--- src/rtl/if_stage_pkg.sv ---
// Shared definitions for the instruction-fetch stage.
//   INSTR_W / ADDR_W   : instruction and address widths
//   NOP_INSTR          : encoding placed in IF/ID for a bubble
//   DEFAULT_RESET_PC   : default first fetch address
//   fetch_state_t      : fetch FSM states (FETCH / HOLD / DISCARD)
//   ifid_ctl_t         : IF/ID register control (keep / load / bubble)
//   next_pc()          : PC + 4, wrapping modulo 2^32
package if_stage_pkg;

    localparam int INSTR_W = 32;
    localparam int ADDR_W  = 32;

    localparam logic [INSTR_W-1:0] NOP_INSTR        = '0;
    localparam logic [ADDR_W-1:0]  DEFAULT_RESET_PC = 32'h0000_0000;

    typedef enum logic [1:0] {
        FETCH   = 2'd0,
        HOLD    = 2'd1,
        DISCARD = 2'd2
    } fetch_state_t;

    typedef enum logic [1:0] {
        IFID_KEEP   = 2'd0,
        IFID_LOAD   = 2'd1,
        IFID_BUBBLE = 2'd2
    } ifid_ctl_t;

    function automatic logic [ADDR_W-1:0] next_pc(input logic [ADDR_W-1:0] pc);
        return pc + ADDR_W'(4);
    endfunction

endpackage

--- src/rtl/if_stage_if.sv ---
// Instruction-memory request bus.
//   imem_req   : fetch request (driven by the fetch stage)
//   imem_addr  : fetch address
//   imem_ack   : rdata valid this cycle (driven by memory)
//   imem_rdata : instruction word
// Handshake: a word transfers on every cycle where imem_req and imem_ack are
// both 1; ack may arrive in the same cycle req rises (zero-wait). While
// imem_req=1 and no ack has been seen, imem_addr is held stable. The
// requester may drop imem_req without an ack only through reset.
interface if_stage_if;
    import if_stage_pkg::*;

    logic                imem_req;
    logic [ADDR_W-1:0]   imem_addr;
    logic                imem_ack;
    logic [INSTR_W-1:0]  imem_rdata;

    modport master (
        output imem_req,
        output imem_addr,
        input  imem_ack,
        input  imem_rdata
    );

    modport slave (
        input  imem_req,
        input  imem_addr,
        output imem_ack,
        output imem_rdata
    );

endinterface

--- src/rtl/if_stage_if_id_reg.sv ---
// IF/ID pipeline register.
//   clk, reset        : clock, synchronous active-high reset
//   ctl               : KEEP holds, LOAD captures instr_in/pc4_in, BUBBLE inserts a NOP
//   instr_in, pc4_in  : word and PC+4 to capture on LOAD
//   instr_ID, pcPlus4_ID, valid_ID : register contents presented to decode
module if_id_reg
    import if_stage_pkg::*;
(
    input  logic               clk,
    input  logic               reset,
    input  ifid_ctl_t          ctl,
    input  logic [INSTR_W-1:0] instr_in,
    input  logic [ADDR_W-1:0]  pc4_in,
    output logic [INSTR_W-1:0] instr_ID,
    output logic [ADDR_W-1:0]  pcPlus4_ID,
    output logic               valid_ID
);

    always_ff @(posedge clk) begin
        if (reset) begin
            instr_ID   <= NOP_INSTR;
            pcPlus4_ID <= '0;
            valid_ID   <= 1'b0;
        end else begin
            case (ctl)
                IFID_LOAD: begin
                    instr_ID   <= instr_in;
                    pcPlus4_ID <= pc4_in;
                    valid_ID   <= 1'b1;
                end
                IFID_BUBBLE: begin
                    instr_ID   <= NOP_INSTR;
                    pcPlus4_ID <= '0;
                    valid_ID   <= 1'b0;
                end
                default: begin
                    instr_ID   <= instr_ID;
                    pcPlus4_ID <= pcPlus4_ID;
                    valid_ID   <= valid_ID;
                end
            endcase
        end
    end

endmodule

--- src/rtl/if_stage.sv ---
// Instruction-fetch stage with IF/ID register. Owns the PC.
//   clk, reset     : clock, synchronous active-high reset
//   IF_ID_stall    : hold IF/ID and PC
//   redirect_ID    : taken branch/jump resolved in ID (honoured only when not stalled)
//   target_ID      : redirect target
//   imem           : instruction-memory request bus (master side)
//   instr_ID, pcPlus4_ID, valid_ID : IF/ID contents for decode
//   state_dbg      : current fetch FSM state
// A word acked while ID is stalled is parked in a one-entry hold buffer
// (HOLD). A redirect that arrives while a fetch is still un-acked leaves that
// request on the bus until it completes, then throws the word away (DISCARD).
module if_stage
    import if_stage_pkg::*;
#(
    parameter logic [ADDR_W-1:0] RESET_PC = DEFAULT_RESET_PC
) (
    input  logic               clk,
    input  logic               reset,
    input  logic               IF_ID_stall,
    input  logic               redirect_ID,
    input  logic [ADDR_W-1:0]  target_ID,
    if_stage_if.master         imem,
    output logic [INSTR_W-1:0] instr_ID,
    output logic [ADDR_W-1:0]  pcPlus4_ID,
    output logic               valid_ID,
    output fetch_state_t       state_dbg
);

    fetch_state_t       state, state_n;
    logic [ADDR_W-1:0]  pc_f, pc_n;
    logic [ADDR_W-1:0]  discard_pc, discard_pc_n;
    logic [INSTR_W-1:0] hold_instr, hold_instr_n;
    logic [ADDR_W-1:0]  hold_pc4, hold_pc4_n;

    ifid_ctl_t          ifid_ctl;
    logic [INSTR_W-1:0] ifid_instr;
    logic [ADDR_W-1:0]  ifid_pc4;

    logic adv;
    logic [ADDR_W-1:0] pc_plus4;

    assign adv       = !IF_ID_stall;
    assign pc_plus4  = next_pc(pc_f);
    assign state_dbg = state;

    always_ff @(posedge clk) begin
        if (reset) begin
            state      <= FETCH;
            pc_f       <= RESET_PC;
            discard_pc <= '0;
            hold_instr <= '0;
            hold_pc4   <= '0;
        end else begin
            state      <= state_n;
            pc_f       <= pc_n;
            discard_pc <= discard_pc_n;
            hold_instr <= hold_instr_n;
            hold_pc4   <= hold_pc4_n;
        end
    end

    always_comb begin
        state_n        = state;
        pc_n           = pc_f;
        discard_pc_n   = discard_pc;
        hold_instr_n   = hold_instr;
        hold_pc4_n     = hold_pc4;
        imem.imem_req  = 1'b1;
        imem.imem_addr = pc_f;
        ifid_ctl       = IFID_KEEP;
        ifid_instr     = imem.imem_rdata;
        ifid_pc4       = pc_plus4;

        case (state)
            FETCH: begin
                if (adv && redirect_ID) begin
                    pc_n     = target_ID;
                    ifid_ctl = IFID_BUBBLE;
                    // The in-flight request must still complete at its old address.
                    if (!imem.imem_ack) begin
                        discard_pc_n = pc_f;
                        state_n      = DISCARD;
                    end
                end else if (adv && imem.imem_ack) begin
                    ifid_ctl = IFID_LOAD;
                    pc_n     = pc_plus4;
                end else if (adv) begin
                    ifid_ctl = IFID_BUBBLE;
                end else if (imem.imem_ack) begin
                    hold_instr_n = imem.imem_rdata;
                    hold_pc4_n   = pc_plus4;
                    pc_n         = pc_plus4;
                    state_n      = HOLD;
                end
            end
            HOLD: begin
                imem.imem_req = 1'b0;
                ifid_instr    = hold_instr;
                ifid_pc4      = hold_pc4;
                if (adv && redirect_ID) begin
                    pc_n     = target_ID;
                    ifid_ctl = IFID_BUBBLE;
                    state_n  = FETCH;
                end else if (adv) begin
                    ifid_ctl = IFID_LOAD;
                    state_n  = FETCH;
                end
            end
            DISCARD: begin
                imem.imem_addr = discard_pc;
                if (imem.imem_ack) begin
                    state_n = FETCH;
                end
                if (adv) begin
                    ifid_ctl = IFID_BUBBLE;
                    if (redirect_ID) begin
                        pc_n = target_ID;
                    end
                end
            end
            default: begin
                state_n = FETCH;
            end
        endcase
    end

    if_id_reg u_if_id_reg (
        .clk        (clk),
        .reset      (reset),
        .ctl        (ifid_ctl),
        .instr_in   (ifid_instr),
        .pc4_in     (ifid_pc4),
        .instr_ID   (instr_ID),
        .pcPlus4_ID (pcPlus4_ID),
        .valid_ID   (valid_ID)
    );

endmodule

--- src/flat_wrapper.sv ---
// flat-port wrapper written by rule: the top's interface ports become plain ports
module if_stage_flat import if_stage_pkg::*;
#(
    parameter logic [ADDR_W-1:0] RESET_PC = DEFAULT_RESET_PC
)
  (clk, reset, IF_ID_stall, redirect_ID, target_ID, instr_ID, pcPlus4_ID, valid_ID, state_dbg, imem_imem_req, imem_imem_addr, imem_imem_ack, imem_imem_rdata);
  if_stage_if imem_i ();
  input  logic clk;
  input  logic reset;
  input  logic IF_ID_stall;
  input  logic redirect_ID;
  input  logic [ADDR_W-1:0] target_ID;
  output logic [INSTR_W-1:0] instr_ID;
  output logic [ADDR_W-1:0] pcPlus4_ID;
  output logic valid_ID;
  output fetch_state_t state_dbg;
  output wire logic [$bits(imem_i.imem_req)-1:0] imem_imem_req;
  output wire logic [$bits(imem_i.imem_addr)-1:0] imem_imem_addr;
  input wire logic [$bits(imem_i.imem_ack)-1:0] imem_imem_ack;
  input wire logic [$bits(imem_i.imem_rdata)-1:0] imem_imem_rdata;
  assign imem_imem_req = imem_i.imem_req;
  assign imem_imem_addr = imem_i.imem_addr;
  assign imem_i.imem_ack = imem_imem_ack;
  assign imem_i.imem_rdata = imem_imem_rdata;
  if_stage #(.RESET_PC(RESET_PC)) u_core (.clk(clk), .reset(reset), .IF_ID_stall(IF_ID_stall), .redirect_ID(redirect_ID), .target_ID(target_ID), .imem(imem_i), .instr_ID(instr_ID), .pcPlus4_ID(pcPlus4_ID), .valid_ID(valid_ID), .state_dbg(state_dbg));
endmodule
--- config.mk ---
export PLATFORM = asap7
export DESIGN_NAME = if_stage_flat
export DESIGN_NICKNAME = d
export VERILOG_FILES = /design/src/rtl/if_stage_pkg.sv /design/src/rtl/if_stage_if.sv /design/src/rtl/if_stage_if_id_reg.sv /design/src/rtl/if_stage.sv /design/src/flat_wrapper.sv
export SDC_FILE = /design/constraint.sdc
export NUM_CORES = 1
export LEC_CHECK = 0
export BUFFER_PORTS_ARGS = -buffer_cell BUFx2_ASAP7_75t_R
export CORE_MARGIN = 1
export CORE_UTILIZATION = 50
export CORNER = BC
export CTS_BUF_LIST = BUFx8_ASAP7_75t_R
export DETAILED_ROUTE_END_ITERATION = 8
export PLACE_DENSITY = 0.82
export SYNTH_ARGS = -nofsm -noshare
export SYNTH_HDL_FRONTEND = slang
export SYNTH_SLANG_ARGS = --single-unit
--- constraint.sdc ---
# times in ps, capacitances in fF
create_clock -name clk -period 270 [get_ports clk]
set_input_delay 81 -clock clk [delete_from_list [all_inputs] [get_ports clk]]
set_output_delay 81 -clock clk [all_outputs]
set_load 2 [all_outputs]
# == Yosys cells after proc, flatten, opt, wreduce, memory -nomap -nowiden ==
# Index checks and enable logic that the tools add are counted.
# op_classes
muxes,30
n_reduce_logical,10
add_sub_neg,1
eq_ne,15
bitwise,3
# ops
op,count
$mux W32,10
$pmux W32 S2,2
$pmux W32 S3,1
$add A32 B3 Y32 const B,1
$mux W2,12
$ne A3 B2 Y1 const B,4
$pmux W2 S3,2
$reduce_and A6 Y1,2
$ne A4 B2 Y1 const B,2
$ne A2 B2 Y1 const B,3
$reduce_and A5 Y1,1
$eq A2 B1 Y1 const B,2
$eq A2 B2 Y1 const B,2
$ne A3 B3 Y1 const B,1
$not A1 Y1,3
$reduce_and A3 Y1,1
$reduce_bool A3 Y1,1
$logic_and A1 B1 Y1,2
$logic_not A2 Y1,1
$mux W1,2
$ne A2 B1 Y1 const B,1
$pmux W1 S2,1
$reduce_bool A2 Y1,1
$logic_not A1 Y1,1
# totals
output_inout_bits,100
regBits,195
inputBits,69
elab_cells,67

# == Depth between registers and ports, before layout ==
# Gate-level depths: netlist of run 1.
# logic_depth
ltp_word,7
depth_mapped,10
mapped_depth_nobuf,7

# == Cells and area by module ==
# A second synthesis of run 1 with hierarchy kept.
# unflattened
hier_cells,1200
hier_area_um2,150.043
# modules_own_cells
mod,area_each_um2,cells_per_inst,n_inst,seq_area_each_um2
if_stage,111.960,909,1,37.908
if_id_reg,38.083,291,1,18.954

# == Least setup slack after synthesis of run 1 ==
# Ideal clock, no wire load.
# synth_path
kind,input to register
from,input redirect_ID
to,register u_core.pc_f[29]
arrival_ps,241.7
n_path_buf,4
path_slack_ps,13.1
setup_time_ps,15.2
t_required_ps,254.8
stages,8
cell_sequence,BUFx2 AND2x2 OR3x1 BUFx2 BUFx2 BUFx2 OAI21x1 OA211x2
# synth_via
elab_chain_len,3
word_cells_on_any_way,8
cone_classes,eq/ne (4); mux (2); reduce/logical (2)
# synth_rtl
element,line_no,source
"start, declared",flat_wrapper.sv:11,input logic redirect_ID;
$logic_and A1 B1 Y1,"if_stage.sv:76, if_stage.sv:100",
$ne A4 B2 Y1 (no source line) (tied with other cells),n/a,
$reduce_and A6 Y1 (no source line) or $pmux W32 S3 (tied branches),n/a,
"end signal, assigned",if_stage.sv:55,pc_f <= pc_n;
"end, declared",if_stage.sv:30,"logic [ADDR_W-1:0] pc_f, pc_n;"
# Several ways; a longest one is shown, not always the timed one.
# A chain may end at the register's enable or synchronous reset.

# == Final worst setup path of run 1 ==
# layout_path
from,"register u_core.state[1], in the netlist u_core.state_dbg[1]"
to,output imem_imem_addr[16]
# layout_via
elab_chain_len,2
# layout_rtl
element,line_no,source
"start, declared",if_stage.sv:29,"fetch_state_t state, state_n;"
"start signal, assigned",if_stage.sv:54,state <= state_n;
$eq A2 B2 Y1,if_stage.sv:74,case (state)
$mux W32,if_stage.sv:74,
"end, declared",flat_wrapper.sv:18,output wire logic [$bits(imem_i.imem_addr)-1:0] imem_imem_addr;
# No other way between the ends.

==> results.yml, run 1 <==
floorplan:
  rows: 62
  chipWidth_microns: 18.9
  core_area_sq_um: 282
  io_pins: 169
  start_util_pct: 50.7
  chipHeight_microns: 18.9
  die_area_sq_um: 358
placement:
  hpwl_microns: 2170
  place_inst: 1357
  gp_congestion: 0.561
  port-buffer-count: 168
timing:
  max_freq_mhz: 3690
  min_period_over_period_pct: 101
  rsz0062_at_grt: "yes"
  holdWs_ps: 36.1
  finalWorstSetupSlack_ps: -1.36
  setup_viol: 7
  worstMarginPinSlew_ps: 151
  min_period_ps: 271
  hold_violations: 0
  maxSlewHeadroom_pct: 52.7
  fin_skew_ps: 4.62
  finalMaxSlewViolations: 0
layout:
  nets: 1331
  antennaDiodeCount: 0
  syn_to_final_growth_pct: 15.2
  drive_gt1_share_pct: 41.9
  stdcell_count: 1399
routing:
  wl_per_cell_microns: 2.21
  ant_nets: 0
  drc: 0
  dr.first_iter.drc_count: 259
  via_count: 10600
  dr.pass1.iters: 4
  via_per_inst: 7.59
  routed_wl_microns: 3090
run_status:
  violations: "setup timing"
  status: "finished, violations left"
synthesis:
  ys_seq_area_share_pct: 39.7
  ys.flop_type: "DFFHQNx1"
  synth-async-reset-ratio_pct: 0
  synth_top_area_share_pct: 39.7
  yosysTopAreaCell: "DFFHQNx1"
  yosys_warnings: 1
  synth_cell_types: 33
  synth_nets: 1180
  syn_area_per_cell_sq_um: 0.129
  syn_area_sq_um: 143
  synth.most_common_cell: "DFFHQNx1"
  netlist_top_cells_area: "DFFHQNx1 (40%), OA211x2 (8.6%), NAND2x1 (8.1%)"
  syn_inst: 1111
  synthTopCellsByCount: "DFFHQNx1 (195), NAND2x1 (132), INVx1 (114), OA211x2 (106), BUFx2 (92)"
  ys_ff_latch: 195
setup_path:
  r2r-start: "u_core.state_dbg[1]$_SDFFE_PP0P_"
  setup.worst_path.class: "reg2out"
  crit_fanout: 7
  endpoint_kind: "output port"
  startpoint_type: "flop"
  crit_path_start: "u_core.state_dbg[1]$_SDFFE_PP0P_"
  crit_required_ps: 189
  worstPathArrival_ps: 190
clock_tree:
  clock_path_buffers: 2
  cts_sinks: 195
  htreeDepth: 4
  cts-root-buf: "BUFx8"
  cts.clk_slew.worst_paths_ps: 16
  cts_hold_buf: 0
  cts_tree: "done"
  insertion_delay_ps: 50
  cts-buffers-inserted: 17
worst_hold_path:
  hold_start: "u_core.u_if_id_reg.pcPlus4_ID[20]$_SDFFE_PP0P_"
  hold_class: "reg2reg"
job:
  drv_cap: 0
grt:
  grtUsageTotal_pct: 10.1
  gr-total-overflow: 0
  grt_pass1_vias: 9468
  grt_pass1_wl_microns: 4770
  grt_max_degree: 90
power_and_ir_drop:
  peakVddDrop_uv: 5570
  leakage_nw: 106
  p_per_area_mw_per_mm2: 15500
## flip-flops by register name (all words and copies together) (netlist names)
signal and cells:
u_core.discard_pc 32, u_core.hold_instr 32, u_core.hold_pc4 32, u_core.pc_f 32, u_core.state_dbg 2, u_core.u_if_id_reg.instr_ID 32
u_core.u_if_id_reg.pcPlus4_ID 32, u_core.u_if_id_reg.valid_ID 1
## per-stage QoR
stage / TNS, ps / power [W] / worst slack (ps) / utilization (%) / instance area, sq um
floorplan: 0 / 0.00169 / 13.1 / - / 143
global placement: 0 / 0.00180 / 7.57 / 55.6 / 157
detailed placement: 0 / 0.00180 / 5.49 / 55.6 / 157
CTS: -3.98 / 0.00255 / -1.08 / 57.8 / 163
global route: -140 / 0.00262 / -7.13 / 58.4 / 165
finish: -3.89 / 0.00256 / -1.36 / 58.4 / 165
## path summary, 6_finish.rpt
kind	end	slack, ps	depth (start not counted)
min reg2reg	u_core.u_if_id_reg.pcPlus4_ID[20]$_SDFFE_PP0P_	36	1
min	u_core.u_if_id_reg.pcPlus4_ID[20]$_SDFFE_PP0P_	36	1
max reg2reg	u_core.hold_instr[25]$_SDFFE_PP0P_	15	7
max	imem_imem_addr[16]	-1	6
## cells in the final DEF (no fill, tap or decap), types with 6 or more instances in the layout
master,n
OA222x2,15
OA21x2,46
AO21x1,63
INVx1,111
AND2x2,51
OA211x2,106
BUFx3,55
NOR2x1,64
BUFx6f,21
OR2x2,20
NAND2x1,126
DFFHQNx1,194
OR4x1,8
NAND2x2,6
BUFx2,151
OAI21x1,20
BUFx8,17
AOI211x1,8
AND3x1,21
OR3x1,33
OAI22x1,49
XNOR2x2,15
AOI21x1,23
## layer usage
layer | track usage [%] | vias up | routed length (microns)
M5 | 2.27 | 2 | 77
M2 | 24.8 | 5643 | 1190
M7 | 0 | - | 0
M3 | 19.1 | 769 | 1440
M4 | 3.34 | 106 | 384
M6 | 0 | 0 | 2
M1 | - | 4093 | -
## where the power goes
part	switching, W	internal, W	leakage [nW]
logic	0.000288	0.000273	70.0
clock network	0.000444	0.000328	3.79
registers	0.0000521	0.00117	31.9
## cell families (layout without fill, tap and decap cells)
family          count (synthesis)  count (layout)  share of synthesized area, %
compound gates                340             340                          28.0
xor+xnor                       17              17                          1.92
buf+inv                       214             377                          8.78
flops                         195             195                          39.7
simple gates                  345             346                          21.6
## cell type report
type,instances,area [sq um]
Clock buffer,17,2.97
Clock inverter,15,2.36
Fill cell,1359,117
Inverter,115,5.10
Multi-Input combinational cell,703,74.3
Sequential cell,195,56.9
Tap cell,124,3.62
Timing Repair Buffer,230,19.5
## repair_timing
item,CTS,global route
cloned,1,2
pin swaps,0,1
setup endpoints to repair,27,29
setup buffers,2,5
resized for setup,23,26
## worst max-delay path: stages (launching register included)
cell	delay (ps)
DFFHQNx1	43
INVx2	12
AND2x6	23
BUFx6f	19
NAND2x1	9
OA21x2	17
BUFx2	15
Note: power is estimated with default switching activity, not from simulation.
==> run 2: changes to the inputs <==
Settings changed: CORE_MARGIN 1 to 3.
==> run 2 against run 1 <==
Compared with the run above:
- the flow now finishes without violations
- fmax up 1.7%
- count of clock-buffer cells in the layout up 1
- clock skew up 0.75 ps
- hold slack worse by 0.35 ps
==> results.yml, run 2 (synthesis gave the netlist of run 1 again) <==
power_and_ir_drop:
  p_per_area_mw_per_mm2: 15600
  pwr-share-seq_pct: 48.1
  leakage_nw: 105
  netSwitchingFraction_pct: 30.2
  internal_power_w: 0.00178
  p_sw_w: 0.000770
  peakVddDrop_uv: 5570
  p_total_w: 0.00255
  power_frac_comb_pct: 21.8
  power_frac_clock_pct: 30.0
floorplan:
  chipHeight_microns: 22.9
  rows: 61
  die_area_sq_um: 525
  io_pins: 169
  chipWidth_microns: 22.9
  start_util_pct: 51.6
  core_area_sq_um: 277
setup_path:
  startpoint_type: "flop"
  endpoint_kind: "output port"
  worstPathArrival_ps: 186
  crit_required_ps: 189
  setup.worst_path.class: "reg2out"
  crit_fanout: 11
clock_tree:
  cts_tree: "done"
  cts_sinks: 195
  cts.clk_slew.worst_paths_ps: 16
  htreeDepth: 4
  cts-buffers-inserted: 17
  clock_path_buffers: 2
  cts-root-buf: "BUFx8"
  insertion_delay_ps: 51
routing:
  via_per_inst: 7.59
  m4WireLength_microns: 484
  wl_m2_microns: 1300
  dr.first_iter.drc_count: 213
  wl_m3_microns: 1490
  wl_per_cell_microns: 2.49
  routed_wl_microns: 3440
  dr.pass1.iters: 6
  ant_nets: 0
  via_count: 10500
  drc: 0
timing:
  min_period_over_period_pct: 98.8
  setup_viol: 0
  fin_tns_setup_ps: 0
  min_period_ps: 267
  hold_violations: 0
  worstMarginPinSlew_ps: 184
  rsz0062_at_grt: "yes"
  max_freq_mhz: 3750
  finalMaxSlewViolations: 0
  maxSlewHeadroom_pct: 42.5
  fin_skew_ps: 5.37
  finalWorstSetupSlack_ps: 3.12
  holdWs_ps: 35.7
layout:
  syn_to_final_growth_pct: 14.2
  antennaDiodeCount: 0
  stdcell_count: 1385
  drive_gt1_share_pct: 41.6
  layout_commonest_cell: "DFFHQNx1"
  final_cell_mix: "DFFHQNx1 (194), BUFx2 (149), NAND2x1 (121)"
  nets: 1319
grt:
  gr-total-overflow: 0
  grt_pass1_vias: 9344
  grt_max_degree: 73
  grtUsageTotal_pct: 7.60
  grt_pass1_wl_microns: 5180
job:
  drv_cap: 0
placement:
  place_inst: 1348
  port-buffer-count: 168
  gp_congestion: 0.578
  hpwl_microns: 2550
  dp_slack_ps: 8.14
worst_hold_path:
  hold_class: "reg2reg"
run_status:
  status: "completed"
-- run 2: cell count changes in the layout (fill, tap and decap cells not counted), moves of 2 or more --
cell     previous run  this run
BUFx6f             21        18
NAND2x2             6        12
BUFx2             151       149
INVx6               3         1
NAND2x1           126       121
BUFx4f              1         3
BUFx3              55        46
INVx5               2         4
-- run 2: path summary, 6_finish.rpt --
path / from / endpoint / slack [ps] / cells past startpoint
setup / recovery: u_core.state_dbg[0]$_SDFFE_PP0P_ / imem_imem_addr[5] / 3 / 5
hold / removal: u_core.u_if_id_reg.pcPlus4_ID[7]$_SDFFE_PP0P_ / u_core.u_if_id_reg.pcPlus4_ID[7]$_SDFFE_PP0P_ / 36 / 1
setup reg to reg: u_core.pc_f[5]$_SDFFE_PP0P_ / u_core.pc_f[27]$_SDFFE_PP0P_ / 15 / 7
hold reg to reg: u_core.u_if_id_reg.pcPlus4_ID[7]$_SDFFE_PP0P_ / u_core.u_if_id_reg.pcPlus4_ID[7]$_SDFFE_PP0P_ / 36 / 1
-- run 2: final cells by class --
class / count / area (sq um)
Timing Repair Buffer: 218 / 18.4
Tap cell: 122 / 3.56
Fill cell: 1405 / 114
Inverter: 115 / 5.09
Multi-Input combinational cell: 703 / 74.6
Sequential cell: 195 / 56.9
Clock inverter: 14 / 1.71
Clock buffer: 18 / 3.15
-- run 2: timing repair --
action                                  in CTS  in global routing
endpoints found under the setup margin      33                 32
setup buffers                                1                  2
hold endpoints to repair                     0                  0
pin swaps                                    1                  3
gates cloned                                 1                  2
hold buffers                                 0                  0
gates resized for setup                      6                 47
-- run 2: routing by layer --
layer  share of wire (%)  up-vias  track usage [%]
M7                     0        -                0
M6                     0        0                0
M5                   4.8        2             2.47
M4                    14      135             3.63
M3                    43      737             13.5
M2                    38     5564             17.7
M1                     -     4068                -
-- run 2: stage by stage --
| stage | util (%) | instance area [sq um] |
|---|---|---|
| after floorplan | - | 143 |
| after global placement | 56.3 | 156 |
| after detailed placement | 56.3 | 156 |
| after CTS | 58.1 | 161 |
| after global routing | 58.9 | 163 |
| final | 58.9 | 163 |
-- run 2: worst max-delay path, cell delays in order (launching register included) --
cell	delay, ps
DFFHQNx2	48
AND2x4	23
BUFx6f	19
NAND2x1	9
OA21x2	17
BUFx2	15
-- run 2: power by group through the flow --
stage / Sequential, W / Combinational (W) / Clock, W
after floorplan: 0.00126 / 0.000427 / 0
after global routing: 0.00123 / 0.000582 / 0.000803
after detailed placement: 0.00126 / 0.000538 / 0
after CTS: 0.00123 / 0.000542 / 0.000772
final: 0.00123 / 0.000556 / 0.000766
after global placement: 0.00126 / 0.000534 / 0
==> run 3: changes to the inputs <==
Settings changed: ABC_AREA set to 1.
==> run 3 against run 2 <==
Compared with the run above:
- the run now ends with setup timing unresolved
- synthesized cell count is 13% higher
- die area up 5.2%
- sequential share of layout area fell by 1.9 points
- count of clock-buffer cells in the layout decreased by 1
- hold slack improved by 1.8 ps
- setup slack worse by 11 ps
- critical endpoint is now imem_imem_addr[20]
==> results.yml, run 3 <==
routing:
  m4WireLength_microns: 498
  routed_wl_microns: 3550
  wl_m3_microns: 1570
  drc: 0
  via_per_inst: 7.11
  dr.first_iter.drc_count: 199
  via_count: 10900
  dr.pass1.iters: 4
  wl_per_cell_microns: 2.31
  ant_nets: 0
  wl_m2_microns: 1330
placement:
  dp_slack_ps: -2.62
  port-buffer-count: 168
  hpwl_microns: 2710
  gp_congestion: 0.582
  dpl-instance-area_sq_um: 166
floorplan:
  rows: 63
  io_pins: 169
  die_area_sq_um: 552
  chipWidth_microns: 23.5
  start_util_pct: 51.6
  core_area_sq_um: 297
  chipHeight_microns: 23.5
grt:
  grtUsageTotal_pct: 7.55
  grt_pass1_vias: 9905
  gr-total-overflow: 0
  grt_max_degree: 74
  grt_pass1_wl_microns: 5390
timing:
  fin_skew_ps: 4.03
  rsz0062_at_grt: "yes"
  max_freq_mhz: 3590
  min_period_ps: 278
  maxSlewHeadroom_pct: 67.7
  finalMaxSlewViolations: 0
  min_period_over_period_pct: 103
  worstMarginPinSlew_ps: 103
  setup_viol: 29
  hold_violations: 0
  finalWorstSetupSlack_ps: -8.23
clock_tree:
  cts_hold_buf: 0
  cts.clk_slew.worst_paths_ps: 17
  cts-root-buf: "BUFx8"
  insertion_delay_ps: 50
  clock_path_buffers: 2
  cts_sinks: 195
  cts-buffers-inserted: 17
  htreeDepth: 4
  cts_tree: "done"
layout:
  syn_to_final_growth_pct: 12.9
  stdcell_area_sq_um: 173
  final_cell_mix: "AO21x1 (197), DFFHQNx1 (194), NOR2x1 (161)"
  layout_commonest_cell: "AO21x1"
  antennaDiodeCount: 0
  nets: 1465
  drive_gt1_share_pct: 29.7
setup_path:
  crit_fanout: 9
  endpoint_kind: "output port"
  crit_required_ps: 189
  worstReg2RegEnd: "u_core.pc_f[29]$_SDFFE_PP0P_"
  r2r-start: "u_core.state_dbg[0]$_SDFFE_PP0P_"
  reg2reg_depth: 7
  reg2reg_setup_slack_ps: 35
  startpoint_type: "flop"
  worstPathArrival_ps: 197
  setup.worst_path.class: "reg2out"
synthesis:
  synth.most_common_cell: "AO21x1"
  synth_top_area_share_pct: 37.1
  ys.flop_type: "DFFHQNx1"
  synth_nets: 1322
  synth-async-reset-ratio_pct: 0
  synthTopCellsByCount: "AO21x1 (197), DFFHQNx1 (195), NOR2x1 (163), AOI21x1 (152), NAND2x1 (129)"
  ys_seq_area_share_pct: 37.1
  syn_inst: 1253
  netlist_top_cells_area: "DFFHQNx1 (37%), AOI21x1 (12%), AO21x1 (11%)"
  yosys_warnings: 1
  syn_area_sq_um: 153
  syn_area_per_cell_sq_um: 0.122
  yosysTopAreaCell: "DFFHQNx1"
  synth_cell_types: 31
  ys_ff_latch: 195
worst_hold_path:
  whs_endpoint: "u_core.discard_pc[4]$_SDFFE_PP0P_"
  whs_path_depth: 1
  hold_class: "reg2reg"
  hold_start: "u_core.discard_pc[4]$_SDFFE_PP0P_"
power_and_ir_drop:
  pwr-share-seq_pct: 47.7
  p_per_area_mw_per_mm2: 15400
  netSwitchingFraction_pct: 32.2
  internal_power_w: 0.00180
  p_sw_w: 0.000857
  peakVddDrop_uv: 5860
  leakage_nw: 103
  power_frac_comb_pct: 23.2
  power_frac_clock_pct: 29.1
run_status:
  violations: "setup timing"
  status: "finished, violations left"
job:
  drv_cap: 0
==> run 3: final cells by class <==
type / instances / area (sq um)
fill: 1531 / 124
multi-input combinational: 843 / 83.3
sequential: 195 / 56.9
timing repair buffer: 213 / 18.3
inverter: 126 / 5.74
tap: 126 / 3.67
clock buffer: 17 / 2.97
clock inverter: 15 / 2.13
==> run 3: critical path, cell delays in order (launching register included) <==
cell and delay (ps):
DFFHQNx1 43, INVx2 11, NAND2x2 20, BUFx4f 25, NOR2x1 8, AO21x1 18, BUFx2 17
==> run 3: layer usage <==
layer | share of wire, % | GRT usage (%)
M4 | 14 | 3.77
M5 | 4.4 | 2.30
M3 | 44 | 13.7
M7 | 0 | 0
M2 | 37 | 17.2
M6 | 0 | 0
==> run 3: cells by family (layout without fill, tap and decap cells) <==
kind of cell / Yosys count / count (layout) / share of synthesized area, %
AOI/OAI and AO/OA: 447 / 447 / 29.9
and+or+nand+nor: 380 / 380 / 22.5
buffers and inverters: 215 / 371 / 8.74
DFF: 195 / 195 / 37.1
xor gates and xnor gates: 16 / 16 / 1.69
==> run 3: power by group through the flow <==
stage	Clock [W]	Combinational, W	Sequential, W
floorplan	0	0.000493	0.00129
global placement	0	0.000598	0.00130
detailed placement	0	0.000603	0.00131
CTS	0.000775	0.000615	0.00127
global route	0.000805	0.000646	0.00127
finish	0.000773	0.000618	0.00127
==> run 3: worst max path at each step <==
stage                                           startpoint                                            to  slack (ps)  depth (start not counted)
after floorplan           u_core.state_dbg[1]$_SDFFE_PP0P_                            imem_imem_addr[14]          21                          6
after global routing      u_core.state_dbg[1]$_SDFFE_PP0P_                            imem_imem_addr[11]         -17                          6
after global placement                         IF_ID_stall   u_core.u_if_id_reg.instr_ID[6]$_SDFFE_PP0P_        -0.6                          9
after CTS                 u_core.state_dbg[1]$_SDFFE_PP0P_                            imem_imem_addr[20]         -12                          6
final                     u_core.state_dbg[1]$_SDFFE_PP0P_                            imem_imem_addr[20]          -8                          6
after detailed placement                       IF_ID_stall  u_core.u_if_id_reg.instr_ID[10]$_SDFFE_PP0P_          -3                          9
==> run 3: timing repair <==
action / CTS / global route
gates resized for setup: 29 / 1
setup buffers: 4 / 7
endpoints found under the setup margin: 30 / 33
cloned: 0 / 1
pin swaps: 1 / 2
endpoints found under the hold margin: 0 / 0
==> run 3: stage by stage <==
stage                     hold slack (ps)  cells  setup TNS [ps]  power [W]  utilization [%]
after floorplan                      36.5   1253               0    0.00179                -
after global placement               37.1   1491           -3.06    0.00190             56.0
after detailed placement             37.5   1491           -25.8    0.00191             56.0
after CTS                            37.7   1527            -220    0.00266             58.1
after global routing                 38.2   1535            -449    0.00272             58.3
final                                37.5   1535            -172    0.00266             58.3
